[config.mk]
export PLATFORM = asap7
export DESIGN_NAME = seg7_scan_driver
export DESIGN_NICKNAME = d
export VERILOG_FILES = /design/src/rtl/seg7_scan_driver_pkg.sv /design/src/rtl/seg7_hex_decoder.sv /design/src/rtl/seg7_scan_driver.sv
export SDC_FILE = /design/constraint.sdc
export NUM_CORES = 1
export LEC_CHECK = 0
export ABC_AREA = 1
export BUFFER_PORTS_ARGS = -buffer_cell BUFx2_ASAP7_75t_R
export CAP_MARGIN = 15
export CORE_MARGIN = 2.5
export CORE_UTILIZATION = 40
export CORNER = BC
export CTS_BUF_LIST = BUFx4_ASAP7_75t_R BUFx8_ASAP7_75t_R BUFx16f_ASAP7_75t_R
export DETAILED_ROUTE_END_ITERATION = 16
export GPL_TIMING_DRIVEN = 0
export PLACE_DENSITY_LB_ADDON = 0.25
export REMOVE_ABC_BUFFERS = 1
export SYNTH_ARGS = -nofsm -noshare
export SYNTH_HDL_FRONTEND = slang
export SYNTH_SLANG_ARGS = --single-unit
export TNS_END_PERCENT = 1
[constraint.sdc]
# times in ps, capacitances in fF
create_clock -name clk -period 220 [get_ports clk]
set_clock_uncertainty 15 [all_clocks]
set_input_delay 22 -clock clk [delete_from_list [all_inputs] [get_ports clk]]
set_output_delay 22 -clock clk [all_outputs]
set_load 2 [all_outputs]
[src/rtl/seg7_scan_driver_pkg.sv]
// -----------------------------------------------------------------------------
// seg7_scan_driver_pkg
//   Shared constants for the 8-digit common-anode 7-segment scan driver.
//   - SEG_OFF / AN_OFF : all-dark patterns (everything is active-low)
//   - HEX7_TABLE       : 16 hex glyphs, bits {g,f,e,d,c,b,a}, active-low
// -----------------------------------------------------------------------------
package seg7_scan_driver_pkg;

  localparam logic [7:0] SEG_OFF = 8'hFF;
  localparam logic [7:0] AN_OFF  = 8'hFF;

  // Index n holds the glyph for hex digit n; entry 15 is written first.
  localparam logic [15:0][6:0] HEX7_TABLE = {
    7'h0E,  // F
    7'h06,  // E
    7'h21,  // d
    7'h46,  // C
    7'h03,  // b
    7'h08,  // A
    7'h10,  // 9
    7'h00,  // 8
    7'h78,  // 7
    7'h02,  // 6
    7'h12,  // 5
    7'h19,  // 4
    7'h30,  // 3
    7'h24,  // 2
    7'h79,  // 1
    7'h40   // 0
  };

endpackage

[src/rtl/seg7_hex_decoder.sv]
// -----------------------------------------------------------------------------
// seg7_hex_decoder
//   Combinational nibble-to-glyph decoder for a common-anode display.
//   Ports:
//     i_nibble  in  4  hex value to show
//     i_dp      in  1  1 = light the decimal point
//     o_seg     out 8  active-low segments {dp,g,f,e,d,c,b,a}
// -----------------------------------------------------------------------------
module seg7_hex_decoder
  import seg7_scan_driver_pkg::*;
(
  input  logic [3:0] i_nibble,
  input  logic       i_dp,
  output logic [7:0] o_seg
);

  assign o_seg = {~i_dp, HEX7_TABLE[i_nibble]};

endmodule

[src/rtl/seg7_scan_driver.sv]
// -----------------------------------------------------------------------------
// seg7_scan_driver
//   Time-multiplexes a 32-bit value (8 hex digits), per-digit decimal points
//   and per-digit blink enables onto one 8-digit common-anode display.
//   Input data is captured into shadow registers only at frame boundaries so a
//   mid-frame change never shows half old / half new digits.
//   Parameters:
//     SCAN_W   each digit slot lasts 2**SCAN_W clk cycles
//     BLANK    cycles at the start of each slot with anodes off (< 2**SCAN_W)
//     BLINK_W  blink counter width; blink phase is the counter MSB
//   Ports:
//     clk         in   1   rising-edge clock
//     rst         in   1   synchronous active-high reset
//     EN          in   1   1 = shadows may load at the frame boundary
//     Disp_num    in   32  digit i shows Disp_num[4i+3:4i], digit 0 rightmost
//     point_in    in   8   bit i lights the decimal point of digit i
//     LE_in       in   8   bit i makes digit i blink
//     AN          out  8   anode selects, active-low, at most one low
//     SEGMENT     out  8   active-low segments {dp,g,f,e,d,c,b,a}
//     frame_tick  out  1   high in the cycle the shadows load
// -----------------------------------------------------------------------------
module seg7_scan_driver
  import seg7_scan_driver_pkg::*;
#(
  parameter int SCAN_W  = 17,
  parameter int BLANK   = 64,
  parameter int BLINK_W = 25
) (
  input  logic        clk,
  input  logic        rst,
  input  logic        EN,
  input  logic [31:0] Disp_num,
  input  logic [7:0]  point_in,
  input  logic [7:0]  LE_in,
  output logic [7:0]  AN,
  output logic [7:0]  SEGMENT,
  output logic        frame_tick
);

  localparam logic [SCAN_W-1:0] SCAN_MAX = '1;
  localparam logic [SCAN_W-1:0] BLANK_C  = SCAN_W'(BLANK);

  logic [SCAN_W-1:0]  r_scan_cnt;
  logic [2:0]         r_digit;
  logic [BLINK_W-1:0] r_blink_cnt;
  logic [31:0]        r_num_sh;
  logic [7:0]         r_pt_sh;
  logic [7:0]         r_le_sh;
  logic               r_init_pend;
  logic [7:0]         r_an;
  logic [7:0]         r_seg;

  logic               w_frame_end;
  logic               w_load;
  logic [3:0]         w_nibble;
  logic               w_blink_off;
  logic               w_blank;
  logic [7:0]         w_glyph;

  // Stage 0: scan position, frame boundary and shadow load decision
  assign w_frame_end = (r_scan_cnt == SCAN_MAX) && (r_digit == 3'd7);
  // init_pend lets the very first EN=1 cycle after reset load immediately
  // instead of showing blanks for a whole frame.
  assign w_load      = (w_frame_end || r_init_pend) && EN;
  // Gated by rst so no pulse is reported while the block is held in reset.
  assign frame_tick  = w_load && !rst;

  always_ff @(posedge clk) begin
    if (rst) begin
      r_scan_cnt  <= '0;
      r_digit     <= '0;
      r_blink_cnt <= '0;
      r_init_pend <= 1'b1;
      r_num_sh    <= '0;
      r_pt_sh     <= '0;
      r_le_sh     <= '0;
    end else begin
      r_scan_cnt  <= r_scan_cnt + 1'b1;
      r_blink_cnt <= r_blink_cnt + 1'b1;
      if (r_scan_cnt == SCAN_MAX) begin
        r_digit <= r_digit + 3'd1;
      end
      // Loading on the same edge the digit wraps to 0 means the new data
      // appears starting with digit 0 of the next frame.
      if (w_load) begin
        r_num_sh    <= Disp_num;
        r_pt_sh     <= point_in;
        r_le_sh     <= LE_in;
        r_init_pend <= 1'b0;
      end
    end
  end

  // Stage 1: decode the active digit from the shadows
  assign w_nibble    = r_num_sh[{r_digit, 2'b00} +: 4];
  assign w_blink_off = r_blink_cnt[BLINK_W-1] & r_le_sh[r_digit];
  // Anodes stay dark for the first BLANK cycles of a slot so the previous
  // digit's segments have settled before the next anode turns on.
  assign w_blank     = (r_scan_cnt < BLANK_C);

  seg7_hex_decoder u_hex (
    .i_nibble (w_nibble),
    .i_dp     (r_pt_sh[r_digit]),
    .o_seg    (w_glyph)
  );

  // Stage 2: registered anode and segment drive
  always_ff @(posedge clk) begin
    if (rst) begin
      r_an  <= AN_OFF;
      r_seg <= SEG_OFF;
    end else if (w_blank) begin
      r_an  <= AN_OFF;
      r_seg <= SEG_OFF;
    end else begin
      r_an  <= ~(8'b1 << r_digit);
      r_seg <= w_blink_off ? SEG_OFF : w_glyph;
    end
  end

  assign AN      = r_an;
  assign SEGMENT = r_seg;

endmodule

==> results of run 1 <==
cells in the mapped netlist:
cell type and count:
AND2x2 14, AOI21x1 71, NOR2x1 62, NOR3x1 2, OAI22x1 4, AND4x1 2
OR2x2 1, AO21x1 14, BUFx6f 6, NOR2x2 5, DFFHQNx1 110, BUFx5 2
NAND2x2 6, INVx2 5, AO22x1 4, OR3x1 1, BUFx4f 2, BUFx4 2
BUFx3 2, OA21x2 7, AOI22x1 4, NAND3x2 1, OR4x1 8, OAI21x1 75
INVx1 110, NAND2x1 62, AND3x1 30, INVx3 1, BUFx2 23, AOI211x1 1
NAND3x1 51
metrics by stage:
| step | utilization (%) | worst slack [ps] |
|---|---|---|
| 6_report | 52.5 | -30.5 |
| 5_1_grt | 52.5 | -40.8 |
| 4_1_cts | 52.0 | -36.3 |
| 3_5_place_dp | 44.2 | -152 |
| 3_3_place_gp | 43.0 | -277 |
| 2_1_floorplan | - | -220 |
worst max-delay path: stages, from the launching register on:
cell	delay, ps
DFFHQNx2	50
INVx4	16
AND2x2	24
INVx1	9
OAI21x1	14
BUFx6f	15
AND3x1	17
BUFx3	14
repair_timing:
item	CTS	global route
gates resized for setup	35	8
hold buffers	148	2
pin swaps	26	18
hold endpoints to repair	48	7
setup buffers	27	6
setup endpoints to repair	76	67
kinds of logic (layout without fill, tap and decap cells):
family | count (synthesis) | in the layout | share of synthesized area (%)
DFF | 110 | 110 | 36.5
and+or+nand+nor | 245 | 245 | 30.0
AOI/OAI and AO/OA | 180 | 180 | 23.7
buffers and inverters | 153 | 393 | 9.77
final cells by class:
class / instances / area [um2]
fillers: 1087 / 102
multi-input cells: 425 / 47.8
flip-flops and latches: 110 / 32.1
repair buffers: 261 / 22.1
inverters: 116 / 5.37
well taps: 108 / 3.15
clock buffers: 12 / 1.88
clock inverters: 4 / 0.437
power by group through the flow:
stage               Clock (mW)  Sequential [mW]  Combinational (mW)
floorplan                    0            0.817               0.137
global placement             0            0.819               0.204
detailed placement           0            0.819               0.216
CTS                      0.528            0.788               0.279
global route             0.548            0.790               0.293
finish                   0.523            0.788               0.281
worst paths after layout:
kind	slack, ps	to	startpoint	depth (start not counted)
worst min register to register	22	r_blink_cnt[19]	r_blink_cnt[19]	1
worst min-delay path	6	r_le_sh[5]	LE_in[5]	6
worst max-delay path	-31	frame_tick	r_digit[2]	7
worst max register to register	-25	r_num_sh[26]	r_digit[2]	9
sequential cells by signal, summed over array words and instances, names as in the netlist:
signal,flops
r_scan_cnt,17
r_pt_sh,8
r_digit,3
r_blink_cnt,25
SEGMENT,8
r_num_sh,32
AN,8
r_init_pend,1
r_le_sh,8
layer usage:
metal / vias up / GRT usage, % / share of wire [%]
M6: 0 / 0 / 0
M7: - / 0 / 0
M3: 210 / 11.7 / 51
M1: 2681 / - / -
M4: 65 / 1.49 / 5.7
M5: 0 / 2.17 / 4.4
M2: 3389 / 12.0 / 39
==> key figures, run 1 <==
Run status
  • Status: finished with violations
  • Failing checks: negative setup slack

Finish
  • Share of cells above drive strength 1: 36.4%
  • Non-Filler Instances: 1036
  • Final nets: between 900 and 1000
  • Most frequent cells in the layout: 215 x BUFx2, 106 x DFFHQNx1, 103 x INVx1, 75 x OAI21x1, 71 x AOI21x1
  • Design area: approximately 110 um2
  • Layout Area Growth over Synthesis: 28.7%
  • Most common cell after layout, fill and taps aside: BUFx2
  • N_diodes: 0

Floorplan
  • Die X: slightly below 20 um
  • Initial core utilization: 40.8%
  • Cell Rows: 54
  • CORE AREA: 215 um2
  • Die Height: 19.8 um
  • Area of the die: 393 um2
  • I/O pin cnt: between 60 and 70

GRT
  • Number of global-route vias before repair: about 6200
  • First-pass GRT wire length: just under 3 mm
  • Largest net degree at the start of global routing: 51
  • Total global-route track usage: under 10%
  • Overflow after GRT: 0

Synthesis
  • Post-synth cell types: 31
  • Synth warn: 1
  • Synth Register Bits: 110
  • Top-area cell type share of the netlist area: between 30% and 40%
  • Syn Area/Cell: 0.128 um2
  • Cell Area, Synth: approximately 88 um2
  • Seq/Total Area, Yosys: 36.5%
  • Cell count after synthesis: around 690
  • Ranking of synthesized cells by area: DFFHQNx1 37%, OAI21x1 10%, AOI21x1 9.4%
  • Cell accounting for the most synthesized area: DFFHQNx1

STA
  • Final setup fails: 51
  • RSZ-0062 raised after global routing: yes
  • Slew Viols, Final: 0
  • Setup TNS: -783 ps
  • Fmax: roughly 4000 MHz
  • Slew HR: 62.4%
  • Slew @ Worst Pin: between 100 and 150 ps
  • Final period utilization: 114%
  • Min Hold Slack: 5.88 ps
  • Final Critical Period: 251 ps
  • Final WS setup: -30.5 ps
  • Fin. Hold Viols: 0

Power and ir drop
  • Clock Power Share: 32.8%
  • Sequential share of power: between 40% and 50%
  • PwrDens: 14100 nW/um2
  • Peak supply drop: 4410 uV
  • Int Pwr: 1.14 mW
  • Switching Fraction: between 20 and 30%
  • Logic pwr share: 17.6%
  • Power consumption: approximately 1.6 mW
  • P_leak: between 70 and 80 nW
  • Switching pwr: 448 uW

Setup path
  • CP Data Required Time: 183 ps
  • Crit path DAT: ~210 ps
  • Startpoint Class: register
  • Crit path kind: reg2out
  • CP Capture Type: primary output
  • Worst-path fanout max: 9

Place
  • Post-detail-place hpwl: 1.22 mm
  • Placed instance area: 94.9 um2
  • Cells after DPL: 836
  • GPL Wtd Cong: 0.529
  • # port buffers: 67

Route
  • WL M2: between 700 and 800 um
  • M3 wire len: 906 um
  • # DRC: 0
  • M4 WL: 103 um
  • Antenna viol nets, final: 0
  • 1st-iter DRT viols: 130
  • Drt pass-1 iters: 2
  • DR WL/cell: 1.73 um
  • Via density: a little over 6
  • Via count: ~6300
  • Routed wire length: 1.79 mm

Clock tree
  • Worst-skew pair later-pin latency: 52 ps
  • Root Driver: BUFx4
  • Clock buffer count from CTS: 9
  • CTS sink count: 110
  • H-tree Lvls: 3
  • Clk slew on worst S/H paths: 25 ps
  • Worst-case clock buffer depth: 2
  • CTS tree: done

Min path
  • Worst hold path type: in2reg

Flow run
  • Number of max-cap violations: 0
Note: power is estimated with default switching activity, not from simulation.
==> run 2: changes to the inputs <==
--- a/config.mk
+++ b/config.mk
@@ -6,13 +6,14 @@
 export NUM_CORES = 1
 export LEC_CHECK = 0
 export ABC_AREA = 1
-export BUFFER_PORTS_ARGS = -buffer_cell BUFx2_ASAP7_75t_R
 export CAP_MARGIN = 15
 export CORE_MARGIN = 2.5
 export CORE_UTILIZATION = 40
 export CORNER = BC
 export CTS_BUF_LIST = BUFx4_ASAP7_75t_R BUFx8_ASAP7_75t_R BUFx16f_ASAP7_75t_R
+export CTS_CLUSTER_DIAMETER = 40
 export DETAILED_ROUTE_END_ITERATION = 16
+export DONT_BUFFER_PORTS = 1
 export GPL_TIMING_DRIVEN = 0
 export PLACE_DENSITY_LB_ADDON = 0.25
 export REMOVE_ABC_BUFFERS = 1
==> constraint.sdc (replaced) <==
# times in ps, capacitances in fF
create_clock -name clk -period 285 [get_ports clk]
set_clock_uncertainty 15 [all_clocks]
set_input_delay 28.5 -clock clk [delete_from_list [all_inputs] [get_ports clk]]
set_output_delay 28.5 -clock clk [all_outputs]
set_load 2 [all_outputs]
==> key figures, run 2 (same netlist as run 1, synthesis figures left out) <==
Run status
  • Status: completed (was finished with violations)

STA
  • Slew HR: 27.5% (was 62.4%)
  • Fmax: 3650 MHz
  • Final setup fails: 0 (was 51)
  • Slew @ Worst Pin: 232 ps (was 120 ps)
  • Final WS setup: 10.7 ps (was -30.5 ps)
  • RSZ-0062 raised after global routing: no (was yes)
  • Final Critical Period: 274 ps
  • Setup TNS: 0 ps (was -783 ps)
  • Slew Viols, Final: 0 (unchanged)
  • Fin. Hold Viols: 0 (unchanged)
  • Final period utilization: 96.2%

GRT
  • First-pass GRT wire length: 2.91 mm (was 2.93 mm)
  • Number of global-route vias before repair: 5971 (was 6225)
  • Total global-route track usage: 5.69% (was 5.64%)
  • Largest net degree at the start of global routing: 59 (was 51)
  • Overflow after GRT: 0 (unchanged)

Route
  • WL M2: 725 um (was 703 um)
  • Via count: 6111 (was 6345)
  • Routed wire length: 1.82 mm (was 1.79 mm)
  • 1st-iter DRT viols: 61 (was 130)
  • # DRC: 0 (unchanged)
  • M4 WL: 105 um (was 103 um)
  • DR WL/cell: 1.88 um (was 1.73 um)
  • Via density: 6.30 (was 6.12)
  • Drt pass-1 iters: 2 (unchanged)
  • Antenna viol nets, final: 0 (unchanged)
  • M3 wire len: 907 um (was 906 um)

Finish
  • Fin util: 49.2% (was 52.5%)
  • Design area: 106 um2 (was 113 um2)
  • Largest regs: r_num_sh x32, r_blink_cnt x25, r_scan_cnt x17 (unchanged)
  • Most common cell after layout, fill and taps aside: BUFx2 (unchanged)
  • Non-Filler Instances: 970 (was 1036)
  • N_diodes: 0 (unchanged)
  • Share of cells above drive strength 1: 29.8% (was 36.4%)
  • Most frequent cells in the layout: 177 x BUFx2, 108 x INVx1, 107 x DFFHQNx1, 75 x OAI21x1, 71 x AOI21x1 (was 215 x BUFx2, 106 x DFFHQNx1, 103 x INVx1, 75 x OAI21x1, 71 x AOI21x1)
  • Largest register FFs: 32 (unchanged)
  • Largest Register: r_num_sh (unchanged)
  • Final nets: 908 (was 974)
  • Layout Area Growth over Synthesis: 20.4% (was 28.7%)

Min path
  • Worst hold path startpoint: Disp_num[2] (was LE_in[5])
  • WHS Endpoint: r_num_sh[2] (was r_le_sh[5])
  • Worst hold path type: in2reg (unchanged)
  • Hold Path Stages: 5 (was 6)

Power and ir drop
  • PwrDens: 11100 nW/um2 (was 14100 nW/um2)
  • P_leak: 63.0 nW (was 71.6 nW)
  • Peak supply drop: 3690 uV (was 4410 uV)

Setup path
  • Worst R2R End: r_num_sh[10] (was r_num_sh[26])
  • Reg2reg path depth: 9 (unchanged)
  • Crit path kind: reg2reg (was reg2out)
  • Critical path origin: r_digit[2] (unchanged)
  • Crit path DAT: 298 ps (was 214 ps)
  • CP Data Required Time: 309 ps (was 183 ps)
  • Worst reg2reg startpoint: r_digit[2] (unchanged)
  • Worst-path fanout max: 15 (was 9)
  • Startpoint Class: register (unchanged)
  • CP Capture Type: register (was primary output)
  • R2r setup slk: 11 ps (was -25 ps)

Floorplan
  • CORE AREA: 215 um2 (unchanged)
  • Die Height: 19.8 um (unchanged)
  • Cell Rows: 54 (unchanged)
  • Die X: 19.8 um (unchanged)
  • I/O pin cnt: 68 (unchanged)
  • Area of the die: 393 um2 (unchanged)
  • Initial core utilization: 40.8% (unchanged)

Place
  • # port buffers: 0 (was 67)
  • Post-place setup slack: -77.9 ps (was -152 ps)
  • GPL Wtd Cong: 0.528 (was 0.529)
  • Post-detail-place hpwl: 1.20 mm (was 1.22 mm)
  • Cells after DPL: 767 (was 836)
  • Placed instance area: 89.5 um2 (was 94.9 um2)

Clock tree
  • Clk slew on worst S/H paths: 26 ps (was 25 ps)
  • H-tree Lvls: 3 (unchanged)
  • Worst-skew pair later-pin latency: 53 ps (was 52 ps)
  • CTS tree: done (unchanged)
  • CTS sink count: 110 (unchanged)
  • Root Driver: BUFx4 (unchanged)
  • Worst-case clock buffer depth: 2 (unchanged)
  • Clock buffer count from CTS: 9 (unchanged)

Flow run
  • Number of max-cap violations: 0 (unchanged)
[run 2: changes by cell type in the layout (fill, tap and decap cells not counted), moves of 3 or more]
cell	delta
BUFx3	-22
NAND2x2	-3
NAND2x1	+3
NOR2x2	-4
BUFx16f	-4
NOR2x1	+4
BUFx2	-38
INVx1	+5
[run 2: layout make-up]
class	count	area (um2)
repair buffers	195	15.9
flip-flops and latches	110	32.1
well taps	108	3.15
clock buffers	10	1.24
fillers	1048	109
clock inverters	6	0.875
multi-input cells	425	47.2
inverters	116	5.22
[run 2: how the worst max path moves through the flow]
stage              endpoint  slack [ps]  cells past startpoint
2_1_floorplan    frame_tick        -162                      5
3_3_place_gp     frame_tick        -212                      5
3_5_place_dp   r_num_sh[25]         -78                      8
4_1_cts          frame_tick          -4                      5
5_1_grt        r_num_sh[29]           5                      9
6_report       r_num_sh[10]          11                      9
[run 2: per-stage QoR]
stage	power, mW	hold slack, ps
after floorplan	0.737	8.23
after global placement	0.748	20.7
after detailed placement	0.759	20.7
after CTS	1.17	-13.1
after global routing	1.20	0.149
final	1.17	1.48
[run 2: what timing repair did]
| action | CTS | global route |
|---|---|---|
| hold buffers | 159 | 19 |
| setup buffers | 6 | 3 |
| endpoints found under the setup margin | 57 | 22 |
| endpoints found under the hold margin | 58 | 19 |
| pin swaps | 2 | 0 |
[run 2: layer usage]
metal / share of wire (%) / up-vias / GRT usage (%)
M1: - / 2549 / -
M2: 40 / 3312 / 12.3
M3: 50 / 194 / 11.8
M4: 5.8 / 56 / 1.42
M5: 4.5 / 0 / 2.10
M6: 0 / 0 / 0
M7: 0 / - / 0
[run 2: worst max-delay path, cell delays in order, from the launching register on]
cell	delay (ps)
DFFHQNx2	66
INVx3	25
AND2x2	27
INVx1	9
OAI21x1	15
BUFx3	23
BUFx12f	17
BUFx16f	23
NAND3x1	10
AOI21x1	12
[run 2: power by group]
| group | switching (mW) | internal, mW | leakage, nW |
|---|---|---|---|
| Clock | 0.227 | 0.129 | 1.61 |
| Sequential | 0.0103 | 0.598 | 17.5 |
| Combinational | 0.112 | 0.0931 | 43.9 |
==> run 3: changes to the inputs <==
--- a/config.mk
+++ b/config.mk
@@ -16,6 +16,7 @@
 export DONT_BUFFER_PORTS = 1
 export GPL_TIMING_DRIVEN = 0
 export PLACE_DENSITY_LB_ADDON = 0.25
+export RECOVER_POWER = 100
 export REMOVE_ABC_BUFFERS = 1
 export SYNTH_ARGS = -nofsm -noshare
 export SYNTH_HDL_FRONTEND = slang
==> constraint.sdc (replaced) <==
# times in ps, capacitances in fF
create_clock -name clk -period 280 [get_ports clk]
set_clock_uncertainty 15 [all_clocks]
set_input_delay 28 -clock clk [delete_from_list [all_inputs] [get_ports clk]]
set_output_delay 28 -clock clk [all_outputs]
set_load 2 [all_outputs]
==> key figures, run 3 (same netlist as run 1, synthesis figures left out) <==
Route
  • 1st-iter DRT viols: 60 (was 61)
  • Antenna viol nets, final: 0 (unchanged)
  • DR WL/cell: 1.86 um (was 1.88 um)
  • Routed wire length: 1.82 mm (about the same)
  • Via density: 6.22 (was 6.30)
  • # DRC: 0 (unchanged)
  • Drt pass-1 iters: 3 (was 2)
  • Via count: 6086 (was 6111)

Floorplan
  • I/O pin cnt: 68 (unchanged)
  • Initial core utilization: 40.8% (unchanged)
  • Cell Rows: 54 (unchanged)
  • Die Height: 19.8 um (unchanged)
  • CORE AREA: 215 um2 (unchanged)
  • Area of the die: 393 um2 (unchanged)
  • Die X: 19.8 um (unchanged)

Setup path
  • Crit path kind: reg2reg (unchanged)
  • Crit path DAT: 292 ps (was 298 ps)
  • Worst-path fanout max: 15 (unchanged)
  • Startpoint Class: register (unchanged)
  • CP Data Required Time: 304 ps (was 309 ps)
  • CP Capture Type: register (unchanged)

Finish
  • Final nets: 916 (was 908)
  • Design area: 106 um2 (about the same)
  • N_diodes: 0 (unchanged)
  • Largest Register: r_num_sh (unchanged)
  • Share of cells above drive strength 1: 30.0% (was 29.8%)
  • Fillers: 1056 (was 1048)
  • Most common cell after layout, fill and taps aside: BUFx2 (unchanged)
  • Largest regs: r_num_sh x32, r_blink_cnt x25, r_scan_cnt x17 (unchanged)
  • Layout Area Growth over Synthesis: 20.6% (was 20.4%)
  • Largest register FFs: 32 (unchanged)
  • Most frequent cells in the layout: 183 x BUFx2, 109 x INVx1, 107 x DFFHQNx1, 75 x OAI21x1, 71 x AOI21x1 (was 177 x BUFx2, 108 x INVx1, 107 x DFFHQNx1, 75 x OAI21x1, 71 x AOI21x1)

Run status
  • Status: completed (unchanged)

STA
  • Fin. Hold Viols: 0 (unchanged)
  • RSZ-0062 raised after global routing: no (unchanged)
  • Final Critical Period: 268 ps (was 274 ps)
  • Slew @ Worst Pin: 228 ps (was 232 ps)
  • Final setup fails: 0 (unchanged)
  • Slew HR: 28.6% (was 27.5%)
  • Slew Viols, Final: 0 (unchanged)
  • Fmax: 3730 MHz (was 3650 MHz)
  • Min Hold Slack: 1.63 ps (was 1.48 ps)
  • Final period utilization: 95.8% (was 96.2%)
  • Final WS setup: 11.8 ps (was 10.7 ps)

Power and ir drop
  • Sequential share of power: 52.1% (was 52.0%)
  • Clock Power Share: 30.5% (about the same)
  • PwrDens: 11200 nW/um2 (was 11100 nW/um2)
  • Switching pwr: 354 uW (was 349 uW)
  • P_leak: 63.3 nW (was 63.0 nW)
  • Peak supply drop: 3760 uV (was 3690 uV)
  • Int Pwr: 835 uW (was 821 uW)
  • Logic pwr share: 17.4% (was 17.5%)
  • Switching Fraction: 29.8% (was 29.9%)

GRT
  • First-pass GRT wire length: 2.89 mm (was 2.91 mm)
  • Total global-route track usage: 5.61% (was 5.69%)
  • Number of global-route vias before repair: 5950 (was 5971)
  • Largest net degree at the start of global routing: 59 (unchanged)
  • Overflow after GRT: 0 (unchanged)

Place
  • GPL Wtd Cong: 0.528 (unchanged)
  • Post-detail-place hpwl: 1.20 mm (unchanged)
  • # port buffers: 0 (unchanged)
  • Placed instance area: 89.5 um2 (unchanged)
  • Post-place setup slack: -82.9 ps (was -77.9 ps)

Clock tree
  • Clk slew on worst S/H paths: 25 ps (was 26 ps)
  • Worst-case clock buffer depth: 2 (unchanged)
  • H-tree Lvls: 3 (unchanged)
  • CTS tree: done (unchanged)
  • Worst-skew pair later-pin latency: 53 ps (about the same)
  • CTS sink count: 110 (unchanged)
  • Clock buffer count from CTS: 9 (unchanged)
  • Root Driver: BUFx4 (unchanged)

Min path
  • Worst hold path type: in2reg (unchanged)

Flow run
  • Number of max-cap violations: 0 (unchanged)
==> run 3: changes by cell type in the layout (fill, tap and decap cells not counted), sizes merged <==
| cell | previous run | this run |
|---|---|---|
| BUF | 205 | 213 |
==> run 3: path summary, 6_finish.rpt <==
check | to | slack (ps) | start | depth (start not counted)
min reg2reg | r_blink_cnt[19] | 23 | r_blink_cnt[19] | 1
max | r_num_sh[2] | 12 | r_scan_cnt[0] | 10
min | r_num_sh[27] | 2 | Disp_num[27] | 5
max reg2reg | r_num_sh[2] | 12 | r_scan_cnt[0] | 10
==> run 3: per-layer routing <==
| metal | GRT usage [%] | routed length [um] |
|---|---|---|
| M2 | 12.2 | 732 |
| M3 | 11.5 | 915 |
| M4 | 1.45 | 98 |
| M5 | 2.07 | 72 |
| M6 | 0 | 0 |
| M7 | 0 | 0 |
==> run 3: worst max-delay path, stage by stage (launching register included) <==
cell and delay (ps):
DFFHQNx1 51, NOR2x2 19, NAND3x2 20, NOR2x2 18, NAND2x1 22, NOR2x2 19
AOI21x1 14, BUFx3 26, BUFx12f 22, OAI21x1 10, AOI21x1 11
==> run 3: power groups by stage <==
stage                     sequential [mW]  combinational (mW)  clock, mW
after floorplan                     0.642               0.108          0
after global placement              0.643               0.118          0
after detailed placement            0.643               0.129          0
after CTS                           0.620               0.200      0.367
after global routing                0.621               0.216      0.383
final                               0.620               0.207      0.362
==> run 3: layout make-up <==
class                      count  area [um2]  area share (%)
timing repair buffer         203        16.3            15.4
clock inverter                 6       0.875           0.826
multi-input combinational    425        47.0            44.4
clock buffer                  10        1.24            1.17
sequential                   110        32.1            30.3
tap                          108        3.15            2.97
inverter                     116        5.19            4.90
==> run 3: stage by stage <==
stage          total power [mW]  utilization, %  TNS [ps]  std cells
6_report                   1.19            49.3         0        978
5_1_grt                    1.22            49.3         0        978
4_1_cts                    1.19            48.5         0        950
3_5_place_dp              0.772            41.6     -3601        767
3_3_place_gp              0.761            40.7    -10102        759
2_1_floorplan             0.750               -     -6908        651
==> run 3: what timing repair did <==
| item | in CTS | in global routing |
|---|---|---|
| setup buffers | 6 | 5 |
| hold buffers | 161 | 23 |
| hold endpoints to repair | 58 | 21 |
| pin swaps | 2 | 0 |
| endpoints found under the setup margin | 57 | 22 |
